### src/rtl/rsa_uart_block_rx.sv
// UART 8N1 receiver that packs BLOCK_BYTES ciphertext bytes into one block
// (first byte in the MSBs) and hands it to the RSA decrypt path over valid/ready.
module rsa_uart_block_rx #(
  parameter int CLKS_PER_BIT = 434,
  parameter int BLOCK_BYTES  = 16,
  parameter int TIMEOUT_CLKS = 20 * CLKS_PER_BIT
) (
  input  logic                     clk,
  input  logic                     reset,
  input  logic                     rx,
  output logic [8*BLOCK_BYTES-1:0] block_data,
  output logic                     block_valid,
  input  logic                     block_ready,
  output logic                     framing_err,
  output logic                     timeout_err,
  output logic                     overrun_err
);

  localparam int BLOCK_W  = 8 * BLOCK_BYTES;
  localparam int PART_W   = BLOCK_W - 8;
  localparam int HALF_BIT = CLKS_PER_BIT / 2;
  localparam int BAUD_W   = $clog2(CLKS_PER_BIT);
  localparam int CNT_W    = (BLOCK_BYTES > 1) ? $clog2(BLOCK_BYTES) : 1;
  localparam int TO_W     = $clog2(TIMEOUT_CLKS + 1);

  localparam logic [BAUD_W-1:0] HALF_LAST = BAUD_W'(HALF_BIT - 1);
  localparam logic [BAUD_W-1:0] BIT_LAST  = BAUD_W'(CLKS_PER_BIT - 1);
  localparam logic [CNT_W-1:0]  CNT_LAST  = CNT_W'(BLOCK_BYTES - 1);
  localparam logic [TO_W-1:0]   TO_LAST   = TO_W'(TIMEOUT_CLKS - 1);

  typedef enum logic [2:0] {
    IDLE,
    START,
    DATA,
    STOP,
    BREAK
  } rx_state_t;

  rx_state_t          state;
  logic               rx_meta;
  logic               rx_s;
  logic [BAUD_W-1:0]  baud_cnt;
  logic [2:0]         bit_cnt;
  logic [7:0]         rx_byte;
  logic               byte_ok;

  logic [PART_W-1:0]  partial;
  logic [CNT_W-1:0]   byte_cnt;
  logic [TO_W-1:0]    to_cnt;
  logic [BLOCK_W-1:0] block_next;
  logic               block_done;
  logic               to_run;

  always_ff @(posedge clk or negedge reset) begin
    if (!reset) begin
      rx_meta <= 1'b1;
      rx_s    <= 1'b1;
    end else begin
      rx_meta <= rx;
      rx_s    <= rx_meta;
    end
  end

  // Bit-level receiver; byte_ok and framing_err are single-cycle strobes.
  always_ff @(posedge clk or negedge reset) begin
    if (!reset) begin
      state       <= IDLE;
      baud_cnt    <= '0;
      bit_cnt     <= '0;
      rx_byte     <= '0;
      byte_ok     <= 1'b0;
      framing_err <= 1'b0;
    end else begin
      byte_ok     <= 1'b0;
      framing_err <= 1'b0;
      case (state)
        IDLE: begin
          if (!rx_s) begin
            state    <= START;
            baud_cnt <= '0;
          end
        end
        START: begin
          if (baud_cnt == HALF_LAST) begin
            baud_cnt <= '0;
            bit_cnt  <= '0;
            state    <= rx_s ? IDLE : DATA;
          end else begin
            baud_cnt <= baud_cnt + 1'b1;
          end
        end
        DATA: begin
          if (baud_cnt == BIT_LAST) begin
            baud_cnt <= '0;
            rx_byte  <= {rx_s, rx_byte[7:1]};
            if (bit_cnt == 3'd7) begin
              state <= STOP;
            end else begin
              bit_cnt <= bit_cnt + 1'b1;
            end
          end else begin
            baud_cnt <= baud_cnt + 1'b1;
          end
        end
        STOP: begin
          if (baud_cnt == BIT_LAST) begin
            baud_cnt <= '0;
            if (rx_s) begin
              byte_ok <= 1'b1;
              state   <= IDLE;
            end else begin
              framing_err <= 1'b1;
              state       <= BREAK;
            end
          end else begin
            baud_cnt <= baud_cnt + 1'b1;
          end
        end
        // A stuck-low line must go high before another start bit is honoured.
        BREAK: begin
          if (rx_s) begin
            state <= IDLE;
          end
        end
        default: state <= IDLE;
      endcase
    end
  end

  assign block_next = {partial, rx_byte};
  assign block_done = byte_ok && (byte_cnt == CNT_LAST);
  assign to_run     = (state == IDLE) && rx_s && (byte_cnt != '0);

  // Block assembly, inter-byte timeout and output handoff.
  always_ff @(posedge clk or negedge reset) begin
    if (!reset) begin
      partial     <= '0;
      byte_cnt    <= '0;
      to_cnt      <= '0;
      block_data  <= '0;
      block_valid <= 1'b0;
      timeout_err <= 1'b0;
      overrun_err <= 1'b0;
    end else begin
      timeout_err <= 1'b0;
      overrun_err <= 1'b0;

      if (framing_err) begin
        byte_cnt <= '0;
      end else if (byte_ok) begin
        partial  <= block_next[PART_W-1:0];
        byte_cnt <= block_done ? '0 : byte_cnt + 1'b1;
      end else if (to_run && (to_cnt == TO_LAST)) begin
        byte_cnt    <= '0;
        timeout_err <= 1'b1;
      end

      if (to_run && (to_cnt != TO_LAST)) begin
        to_cnt <= to_cnt + 1'b1;
      end else begin
        to_cnt <= '0;
      end

      // A completing block may replace one that is being consumed this same edge.
      if (block_done) begin
        if (!block_valid || block_ready) begin
          block_data  <= block_next;
          block_valid <= 1'b1;
        end else begin
          overrun_err <= 1'b1;
        end
      end else if (block_valid && block_ready) begin
        block_valid <= 1'b0;
      end
    end
  end

  assert property (@(posedge clk) disable iff (!reset)
    $onehot0({framing_err, timeout_err, overrun_err}));
  assert property (@(posedge clk) disable iff (!reset)
    (block_valid && !block_ready) |=> $stable(block_data));

endmodule

### config.mk
export PLATFORM = asap7
export DESIGN_NAME = rsa_uart_block_rx
export DESIGN_NICKNAME = d
export VERILOG_FILES = /design/src/rtl/rsa_uart_block_rx.sv
export SDC_FILE = /design/constraint.sdc
export NUM_CORES = 1
export LEC_CHECK = 0
export ABC_CLOCK_PERIOD_IN_PS = 585
export BUFFER_PORTS_ARGS = -buffer_cell BUFx2_ASAP7_75t_R
export CAP_MARGIN = 20
export CORE_UTILIZATION = 45
export CORNER = TC
export CTS_CLUSTER_SIZE = 10
export DETAILED_ROUTE_END_ITERATION = 16
export PLACE_DENSITY = 0.65
export SLEW_MARGIN = 20
export SYNTH_ARGS = -nofsm -noshare
export SYNTH_HDL_FRONTEND = slang
export SYNTH_SLANG_ARGS = --single-unit
### constraint.sdc
# times in ps, capacitances in fF
create_clock -name clk -period 585 [get_ports clk]
set_input_delay 87.75 -clock clk [delete_from_list [all_inputs] [get_ports clk]]
set_output_delay 87.75 -clock clk [all_outputs]
set_load 5 [all_outputs]
==> impl_results.md, run 1 <==
- Final setup TNS: 0 ps
- Reg clk slew, reported paths: 14 ps
- Die X-Extent: 22.6 µm
- Mapped Avg Cell Area: 0.161 µm²
- Area of the multi-input gates: 66.1 µm²
- RSZ-0062 raised after global routing: false
- Combinational power share: 3.1%
- Critical path's largest stage delay: 81 ps
- Die height: 22.6 µm
- Actual slew at the worst max-slew pin: 212 ps
- WS Path Type: reg2reg
- Fraction of layout cells with a size suffix above 1: 24.3%
- Leading cell types in the layout, fill and taps excluded: 296 x DFFASRHQNx1, 296 x TIEHIx1, 156 x INVx1
- Cell Area, Placed: 214 µm²
- CP max-delay cell: DFFASRHQNx1
- Sequential power share: 43.9%
- Die Footprint: 513 µm²
- Peak supply drop: 1.51 mV
- Buffers & Inverters on Critical Path: 1
- CP required: 662 ps
- Clock skew: 8.02 ps
- TritonCTS Sinks: 296
- P_leak: 190 nW
- Via density: 6.77
- # diodes: 0
- Drc violations: 0
- Net Switching: 232 µW
- Wire length on M4: 297 µm
- Synth top area share: 58.5%
- Register area: 112 µm²
- Setup violators final: 0
- Sw Ratio: 25.0%
- Final instance area: 224 µm²
- I/O Pins: 136
- Vias post-DR: 12.0k
- CTS Root Cell: BUFx4
- Outcome: complete, no violations
- Clock power share: 53.0%
- Placer Congestion: 0.555
- Port Buffer Count: 135
- Final Non-Filler Cells: 1768
- Slew Limit Fails: 0
- Maximum clock rate: 2.67 GHz
- Synth area leaders: DFFASRHQNx1 59%, AOI21x1 7.9%, OA21x2 7.1%
- Crit-path most repeated cell: OR3x1
- Largest net degree at the start of global routing: 127
- Crit-path max FO: 88
- Startpoint types: flop
- PwrDens: 4150 nW/µm²
- Final Core Density: 53.1%
- Max Root-Sink Buffers: 3
- Nets: 1603
- Layout fillers: 2198
- Starting density of the core: 45.4%
- Antenna-violating nets left: 0
- Hold WS: 18.1 ps
- Max-slew headroom: 33.7%
- M2 wire length: 1.37 mm
- Highest routing layer actually used: M5
- DRT Pass-1 Iters: 4
- Dpl cells: 1705
- Internal: 698 µW
- Area growth from synthesis to layout: 16.9%
- Synth Register Bits: 296
- Type of destination of the critical path: flop
- Vias in the first global route: 11.1k
- Syn. warnings: 1
- Worst skew pair latency: 100 ps
- Grt total ovfl: 0
- Hold Vio Cnt, Final: 0
- Hold crit path type: in2async
- Worst path arrival time: 452 ps
- Post-synthesis sequential area ratio: 58.5%
- Mapped Cells: 1188
- Rows: 76
- CTS H-tree depth: 2
- PostCTS Resize Cnt: 0
- Cell taking the most area after synthesis: DFFASRHQNx1
- Post-DP HPWL: 2.26 mm
- Core Area: 422 µm²
- Max_cap viols: 0
- Post-CTS setup buffer count: 0
- Routed M3 length: 1.72 mm
- Cell Area, Synth: 192 µm²
- Tcrit/Tclk final: 64.1%
- First-pass GRT wire length: 5.67 mm
- Top delay family on crit path: simple AND/OR/NAND/NOR gates
- Routed wire length: 3.50 mm
- CTS tree: built
- Yosys cell types: 32
- Fin crit period: 375 ps
- Num CTS Buffers: 37
- Avg WL per Cell: 1.98 µm
- Initial DRC count: 235
- All-Layer GR Usage: 8.37%
- CP Cell Sequence: OR3x1 > OR3x1 > AOI21x1 > BUFx6f > OA21x2
[metal layers]
layer  global-route usage (%)  up-vias
M1                          -     4395
M2                       20.4     6871
M3                       16.5      587
M4                       2.46      123
M5                       1.96        0
M6                          0        0
M7                          0        -
[power by group through the flow]
stage | combinational (mW) | sequential (mW) | clock (mW)
5_1_grt | 0.0318 | 0.407 | 0.521
6_report | 0.0289 | 0.408 | 0.493
2_1_floorplan | 0.0142 | 0.418 | 0
3_5_place_dp | 0.0270 | 0.418 | 0
3_3_place_gp | 0.0269 | 0.418 | 0
4_1_cts | 0.0274 | 0.408 | 0.500
[kinds of logic after synthesis]
group,synth area share [%]
AND/OR/NAND/NOR,16.2
AO/OA/AOI/OAI,17.7
flip-flops,58.5
buffers and inverters,6.98
XOR/XNOR,0.586
other,0.0228
[layout make-up]
cell class	instances	area share [%]
Sequential cell	296	50.1
Multi-Input combinational cell	657	29.5
Tie cell	296	5.78
Timing Repair Buffer	154	5.67
Clock buffer	55	3.94
Inverter	157	3.08
Tap cell	152	1.98
Clock inverter	1	0.0325
[final timing paths]
path	from	end	slack (ps)	cells past startpoint
setup / recovery	byte_cnt[0]	block_data[22]	210	5
hold / removal	reset	block_data[73]	18	3
setup reg to reg	byte_cnt[0]	block_data[22]	210	5
hold reg to reg	rx_meta	rx_s	47	1
max in group asynchronous	reset	block_data[13]	392	5
min in group clk	block_ready	block_valid	21	3
[synth_stat cells]
cell type / count
DFFASRHQNx1: 296
INVx1: 157
NAND2x1: 143
AND3x1: 139
OA21x2: 134
AOI21x1: 130
BUFx2: 55
OR3x1: 18
AND2x2: 15
OAI21x1: 13
BUFx3: 12
BUFx6f: 10
OR2x2: 9
OA211x2: 8
OR4x1: 6
OR5x1: 6
AO21x1: 5
NOR2x1: 5
XNOR2x2: 4
AND4x1: 3
AND5x1: 3
AO211x2: 3
OA31x2: 3
XOR2x2: 3
AND2x4: 1
AO221x1: 1
AO221x2: 1
AO22x1: 1
AO31x2: 1
AOI22x1: 1
NOR3x1: 1
TIEHIx1: 1
[sequential cells by signal (all words and copies together), names as in the netlist, 3 cells and up]
register,flops
partial,120
to_cnt,14
baud_cnt,9
block_data,128
rx_byte,8
bit_cnt,3
state,3
byte_cnt,4
[through the flow]
stage,setup WS [ps],power [mW]
2_1_floorplan,282,0.432
3_3_place_gp,219,0.445
3_5_place_dp,218,0.445
4_1_cts,187,0.935
5_1_grt,201,0.960
6_report,210,0.930
[worst reg2reg max path: cells and delay by family (launching register included)]
| family | cells | stage delay (ps) |
|---|---|---|
| AOI/OAI and AO/OA | 2 | 134 |
| buffers and inverters | 1 | 51 |
| DFF | 1 | 81 |
| and+or+nand+nor | 2 | 88 |
[repair_timing]
item | in CTS | in global routing
setup endpoints to repair | 0 | 0
hold buffers | 3 | 2
hold endpoints to repair | 8 | 9
(Power assumes the default switching activity.)
==> run 2: changes to the inputs <==
Settings changed: ABC_CLOCK_PERIOD_IN_PS 585 to 300, PLACE_DENSITY 0.65 to 0.67.
Clock period 585 ps to 300 ps, I/O delays scaled along.
==> run 2 against run 1 <==
  * The flow now finishes with violations (setup timing)
  * Total power rose by 87%
  * Worst hold slack got worse by 9.3 ps
  * Sequential share of layout area fell by 1.4 points
  * Largest power group unchanged
==> impl_results.md, run 2 (synthesis gave the netlist of run 1 again) <==
- Via density: 6.83
- Startpoint types: flop
- Leading cell types in the layout, fill and taps excluded: 296 x DFFASRHQNx1, 296 x TIEHIx1, 156 x INVx1, 156 x BUFx2, 143 x NAND2x1
- Rows: 76
- Max reg flops: 128
- Tcrit/Tclk final: 101%
- PwrDens: 7560 nW/µm²
- TritonCTS Sinks: 296
- Hold crit path type: in2reg
- Area of the multi-input gates: 66.1 µm²
- All-Layer GR Usage: 8.91%
- Actual slew at the worst max-slew pin: 233 ps
- Maximum clock rate: 3.31 GHz
- Area growth from synthesis to layout: 20.2%
- Layout fillers: 2216
- CP required: 372 ps
- Antenna-violating nets left: 0
- Core Area: 422 µm²
- Nets: 1660
- Sequential power share: 45.7%
- # diodes: 0
- Routed M3 length: 1.88 mm
- Setup violators final: 6
- P_leak: 207 nW
- Crit-path max FO: 62
- Wire length on M4: 317 µm
- Placer Congestion: 0.563
- Net Switching: 450 µW
- Register area: 112 µm²
- Max-slew headroom: 27.3%
- Die height: 22.6 µm
- Cell Area, Placed: 219 µm²
- CTS H-tree depth: 2
- Most flop-heavy register: block_data
- Post-DP HPWL: 2.39 mm
- Vias post-DR: 12.5k
- Die Footprint: 513 µm²
- Power, Total: 1.74 mW
- Largest net degree at the start of global routing: 124
- Port Buffer Count: 135
- CTS tree: built
- Grt total ovfl: 0
- Routed wire length: 3.79 mm
- Worst skew pair latency: 98 ps
- Dpl cells: 1747
- Clock skew: 7.21 ps
- WS Path Type: reg2reg
- Failing checks: setup timing
- Combinational power share: 3.3%
- Peak supply drop: 2.80 mV
- Vias in the first global route: 11.4k
- Internal: 1.29 mW
- M2 wire length: 1.47 mm
- Fraction of layout cells with a size suffix above 1: 26.9%
- Biggest registers after layout: block_data x128, partial x120, to_cnt x14
- Clock power share: 51.0%
- Initial DRC count: 290
- Worst path arrival time: 374 ps
- Reg clk slew, reported paths: 15 ps
- Drc violations: 0
- Final Core Density: 54.6%
- Hold path depth: 5
- Die X-Extent: 22.6 µm
- Final instance area: 230 µm²
- Max Root-Sink Buffers: 3
- Slew Limit Fails: 0
- Outcome: complete, but fails checks
- I/O Pins: 136
- CTS Root Cell: BUFx4
- Final Worst Setup Slack: -1.85 ps
- DRT Pass-1 Iters: 3
- Num CTS Buffers: 37
- R2R depth: 6
- Sw Ratio: 25.8%
- Type of destination of the critical path: flop
- Starting density of the core: 45.4%
- Hold Vio Cnt, Final: 0
- Final Non-Filler Cells: 1826
- Fin crit period: 302 ps
- Avg WL per Cell: 2.08 µm
- First-pass GRT wire length: 5.96 mm
- Max_cap viols: 0
[run 2: cell types whose count changed in the layout (fill, tap and decap cells not counted)]
cell     previous run  this run
BUFx2             149       156
BUFx16f             0         4
BUFx4               5         6
BUFx12              0         1
INVx3               2         3
BUFx6f              6         9
BUFx3               5        46
[run 2: metal layers]
layer / up-vias / part of all wire [%] / GRT usage [%]
M7: - / 0 / 0
M6: 0 / 0 / 0
M5: 0 / 3.2 / 2.35
M4: 125 / 8.4 / 2.30
M3: 623 / 50 / 17.7
M2: 7206 / 39 / 21.5
M1: 4510 / - / -
[run 2: final timing paths]
kind                             start      endpoint  slack [ps]
max                        framing_err  partial[113]          -2
min                        block_ready   overrun_err           9
max reg2reg                framing_err  partial[113]          -2
min reg2reg                    rx_meta          rx_s          47
max in group asynchronous        reset          rx_s         142
min in group asynchronous        reset   partial[75]          13
[run 2: area by class of cell]
cell class,instances,share of cell area (%)
Clock buffer,55,3.46
Tap cell,152,1.92
Tie cell,296,5.62
Sequential cell,296,48.7
Timing Repair Buffer,211,8.56
Multi-Input combinational cell,657,28.7
Inverter,157,2.99
Clock inverter,2,0.0633
[run 2: metrics by stage]
stage | setup WS [ps] | hold slack, ps | TNS, ps
3_5_place_dp | 14.1 | 47.5 | 0
6_report | -1.85 | 8.84 | -5.45
4_1_cts | 4.30 | 0.958 | 0
2_1_floorplan | 5.92 | 18.3 | 0
5_1_grt | -0.439 | 2.13 | -1.15
3_3_place_gp | 15.1 | 47.4 | 0
[run 2: what timing repair did]
item                                    in CTS  in global routing
pin swaps                                    0                  2
hold buffers                                10                  0
endpoints found under the setup margin       1                 32
gates cloned                                 3                  2
hold endpoints to repair                    45                  0
gates resized for setup                      0                  3
setup buffers                                3                  4
[run 2: power groups by stage]
stage / registers [mW] / clock network [mW] / logic, mW
after floorplan: 0.814 / 0 / 0.0276
after global placement: 0.815 / 0 / 0.0541
after detailed placement: 0.815 / 0 / 0.0543
after CTS: 0.796 / 0.900 / 0.0566
after global routing: 0.795 / 0.941 / 0.0632
final: 0.796 / 0.889 / 0.0573
[run 2: worst max-delay path, stage by stage, from the launching register on]
cell and delay (ps):
DFFASRHQNx1 70, BUFx3 31, BUFx3 24, BUFx3 23, NAND2x1 23, BUFx24 39
AOI21x1 27
==> run 3: changes to the inputs <==
Settings changed: ABC_CLOCK_PERIOD_IN_PS 300 to default, CORE_UTILIZATION 45 to 30, PLACE_DENSITY 0.67 to default.
==> run 3 against run 2 <==
  * The run now ends clean
  * Sequential share of layout area down 0.89 points
  * Clock skew rose by 0.68 ps
  * Sequential power grew 0.5%
  * Clock power grew 37%
  * Non-clock buffer count unchanged
  * Cell area up 1.9%
  * Worst hold slack better by 2.4 ps
  * Total power rose by 19%
  * Worst setup slack gained 15 ps
  * Critical path depth stayed put
  * Utilization down 18 points
  * Via count down 1.3%
  * Critical path type unchanged
  * Largest power group unchanged
==> impl_results.md, run 3 (synthesis gave the netlist of run 1 again) <==
- Outcome: complete, no violations
- DRT Pass-1 Iters: 3
- Slew Limit Fails: 0
- Nets: 1658
- Hold crit path type: in2reg
- Register area: 112 µm²
- CTS Root Cell: BUFx8
- # diodes: 0
- Tcrit/Tclk final: 95.6%
- CTS tree: built
- Port Buffer Count: 135
- Biggest registers after layout: block_data x128, partial x120, to_cnt x14
- Leading cell types in the layout, fill and taps excluded: 296 x DFFASRHQNx1, 296 x TIEHIx1, 156 x INVx1
- Max-slew headroom: 50.2%
- Largest net degree at the start of global routing: 124
- Worst skew pair latency: 90 ps
- TritonCTS Sinks: 296
- Die Footprint: 744 µm²
- Setup violators final: 0
- Final setup TNS: 0 ps
- PwrDens: 8870 nW/µm²
- Fin crit period: 287 ps
- Maximum clock rate: 3.49 GHz
- Core Area: 633 µm²
- Max_cap viols: 0
- Rows: 93
- Hold path depth: 4
- Max reg flops: 128
- Routed wire length: 4.00 mm
- RSZ-0062 raised after global routing: false
- Dpl cells: 1838
- Num CTS Buffers: 35
- Actual slew at the worst max-slew pin: 159 ps
- Die X-Extent: 27.3 µm
- Vias post-DR: 12.3k
- Vias in the first global route: 11.5k
- Fraction of layout cells with a size suffix above 1: 26.1%
- Via density: 6.51
- Final Core Density: 37.1%
- Final Non-Filler Cells: 1889
- Placer Congestion: 0.539
- Die height: 27.3 µm
- WS Path Type: reg2reg
- Post-DP HPWL: 2.66 mm
- Avg WL per Cell: 2.12 µm
- Layout fillers: 3029
- Initial DRC count: 244
- I/O Pins: 136
- Most flop-heavy register: block_data
- Type of destination of the critical path: flop
- Starting density of the core: 30.3%
- Clock skew: 7.89 ps
- First-pass GRT wire length: 6.22 mm
- Cell Area, Placed: 222 µm²
- All-Layer GR Usage: 6.50%
- CP Cell Sequence: OR3x1 > OR3x1 > AOI21x1 > BUFx6f > BUFx6f > OA21x2
- Hold Vio Cnt, Final: 0
- CP required: 367 ps
- R2R depth: 6
- Final Worst Setup Slack: 13.2 ps
- Worst path arrival time: 354 ps
- Reg clk slew, reported paths: 10 ps
- Drc violations: 0
- Max Root-Sink Buffers: 3
- Final instance area: 235 µm²
- Area of the multi-input gates: 66.1 µm²
- Peak supply drop: 4.15 mV
- CP max-delay cell: DFFASRHQNx1
- Antenna-violating nets left: 0
- Critical path's largest stage delay: 61 ps
- CTS H-tree depth: 2
- Dpl ws: 21.5 ps
- Area growth from synthesis to layout: 22.4%
- Grt total ovfl: 0
- P_leak: 210 nW
- Startpoint types: flop
- Crit-path max FO: 20
## run 3: changes by cell type in the layout (fill, tap and decap cells not counted), sizes merged
cell	before	now
BUF	266	246
INV	159	161
## run 3: final cells by class
type                            count  share of cell area [%]
Multi-Input combinational cell    657                    28.2
Inverter                          157                    2.94
Timing Repair Buffer              211                    7.98
Clock inverter                      4                   0.217
Tap cell                          233                    2.90
Clock buffer                       35                    4.47
Sequential cell                   296                    47.8
Tie cell                          296                    5.52
## run 3: worst max-delay path: cells and delay by family (launching register included)
kind | cells | cell delay [ps]
AOI/OAI and AO/OA | 2 | 54
and+or+nand+nor | 2 | 72
DFF | 1 | 61
buffers and inverters | 2 | 65
## run 3: per-layer routing
layer / global-route usage [%] / up-vias / wire length, µm
M7: 0 / - / 0
M6: 0 / 0 / 0
M5: 1.59 / 0 / 127
M4: 1.61 / 130 / 318
M3: 13.1 / 581 / 1970
M2: 15.5 / 7099 / 1590
M1: - / 4490 / -
## run 3: power breakdown
part	leakage [nW]	total (mW)	internal [mW]	switching (mW)
sequential	50.4	0.800	0.799	0.000639
combinational	142	0.0598	0.00723	0.0524
clock	17.2	1.22	0.746	0.476
total	210	2.08	1.55	0.529
## run 3: worst paths after layout
| check | from | end | slack, ps |
|---|---|---|---|
| max | byte_cnt[2] | block_data[26] | 13 |
| min | rx | rx_meta | 11 |
| max reg2reg | byte_cnt[2] | block_data[26] | 13 |
| min reg2reg | rx_meta | rx_s | 43 |
| max in group asynchronous | reset | rx_byte[0] | 193 |
| min in group asynchronous | reset | partial[118] | 17 |
## run 3: per-stage QoR
step	power, mW	hold slack (ps)
2_1_floorplan	0.842	18.3
3_3_place_gp	0.871	47.3
3_5_place_dp	0.871	47.7
4_1_cts	2.10	7.84
5_1_grt	2.14	7.12
6_report	2.08	11.2
## run 3: what timing repair did
item,in CTS,in global routing
endpoints found under the hold margin,66,0
setup buffers,1,0
hold buffers,10,0
endpoints found under the setup margin,1,0
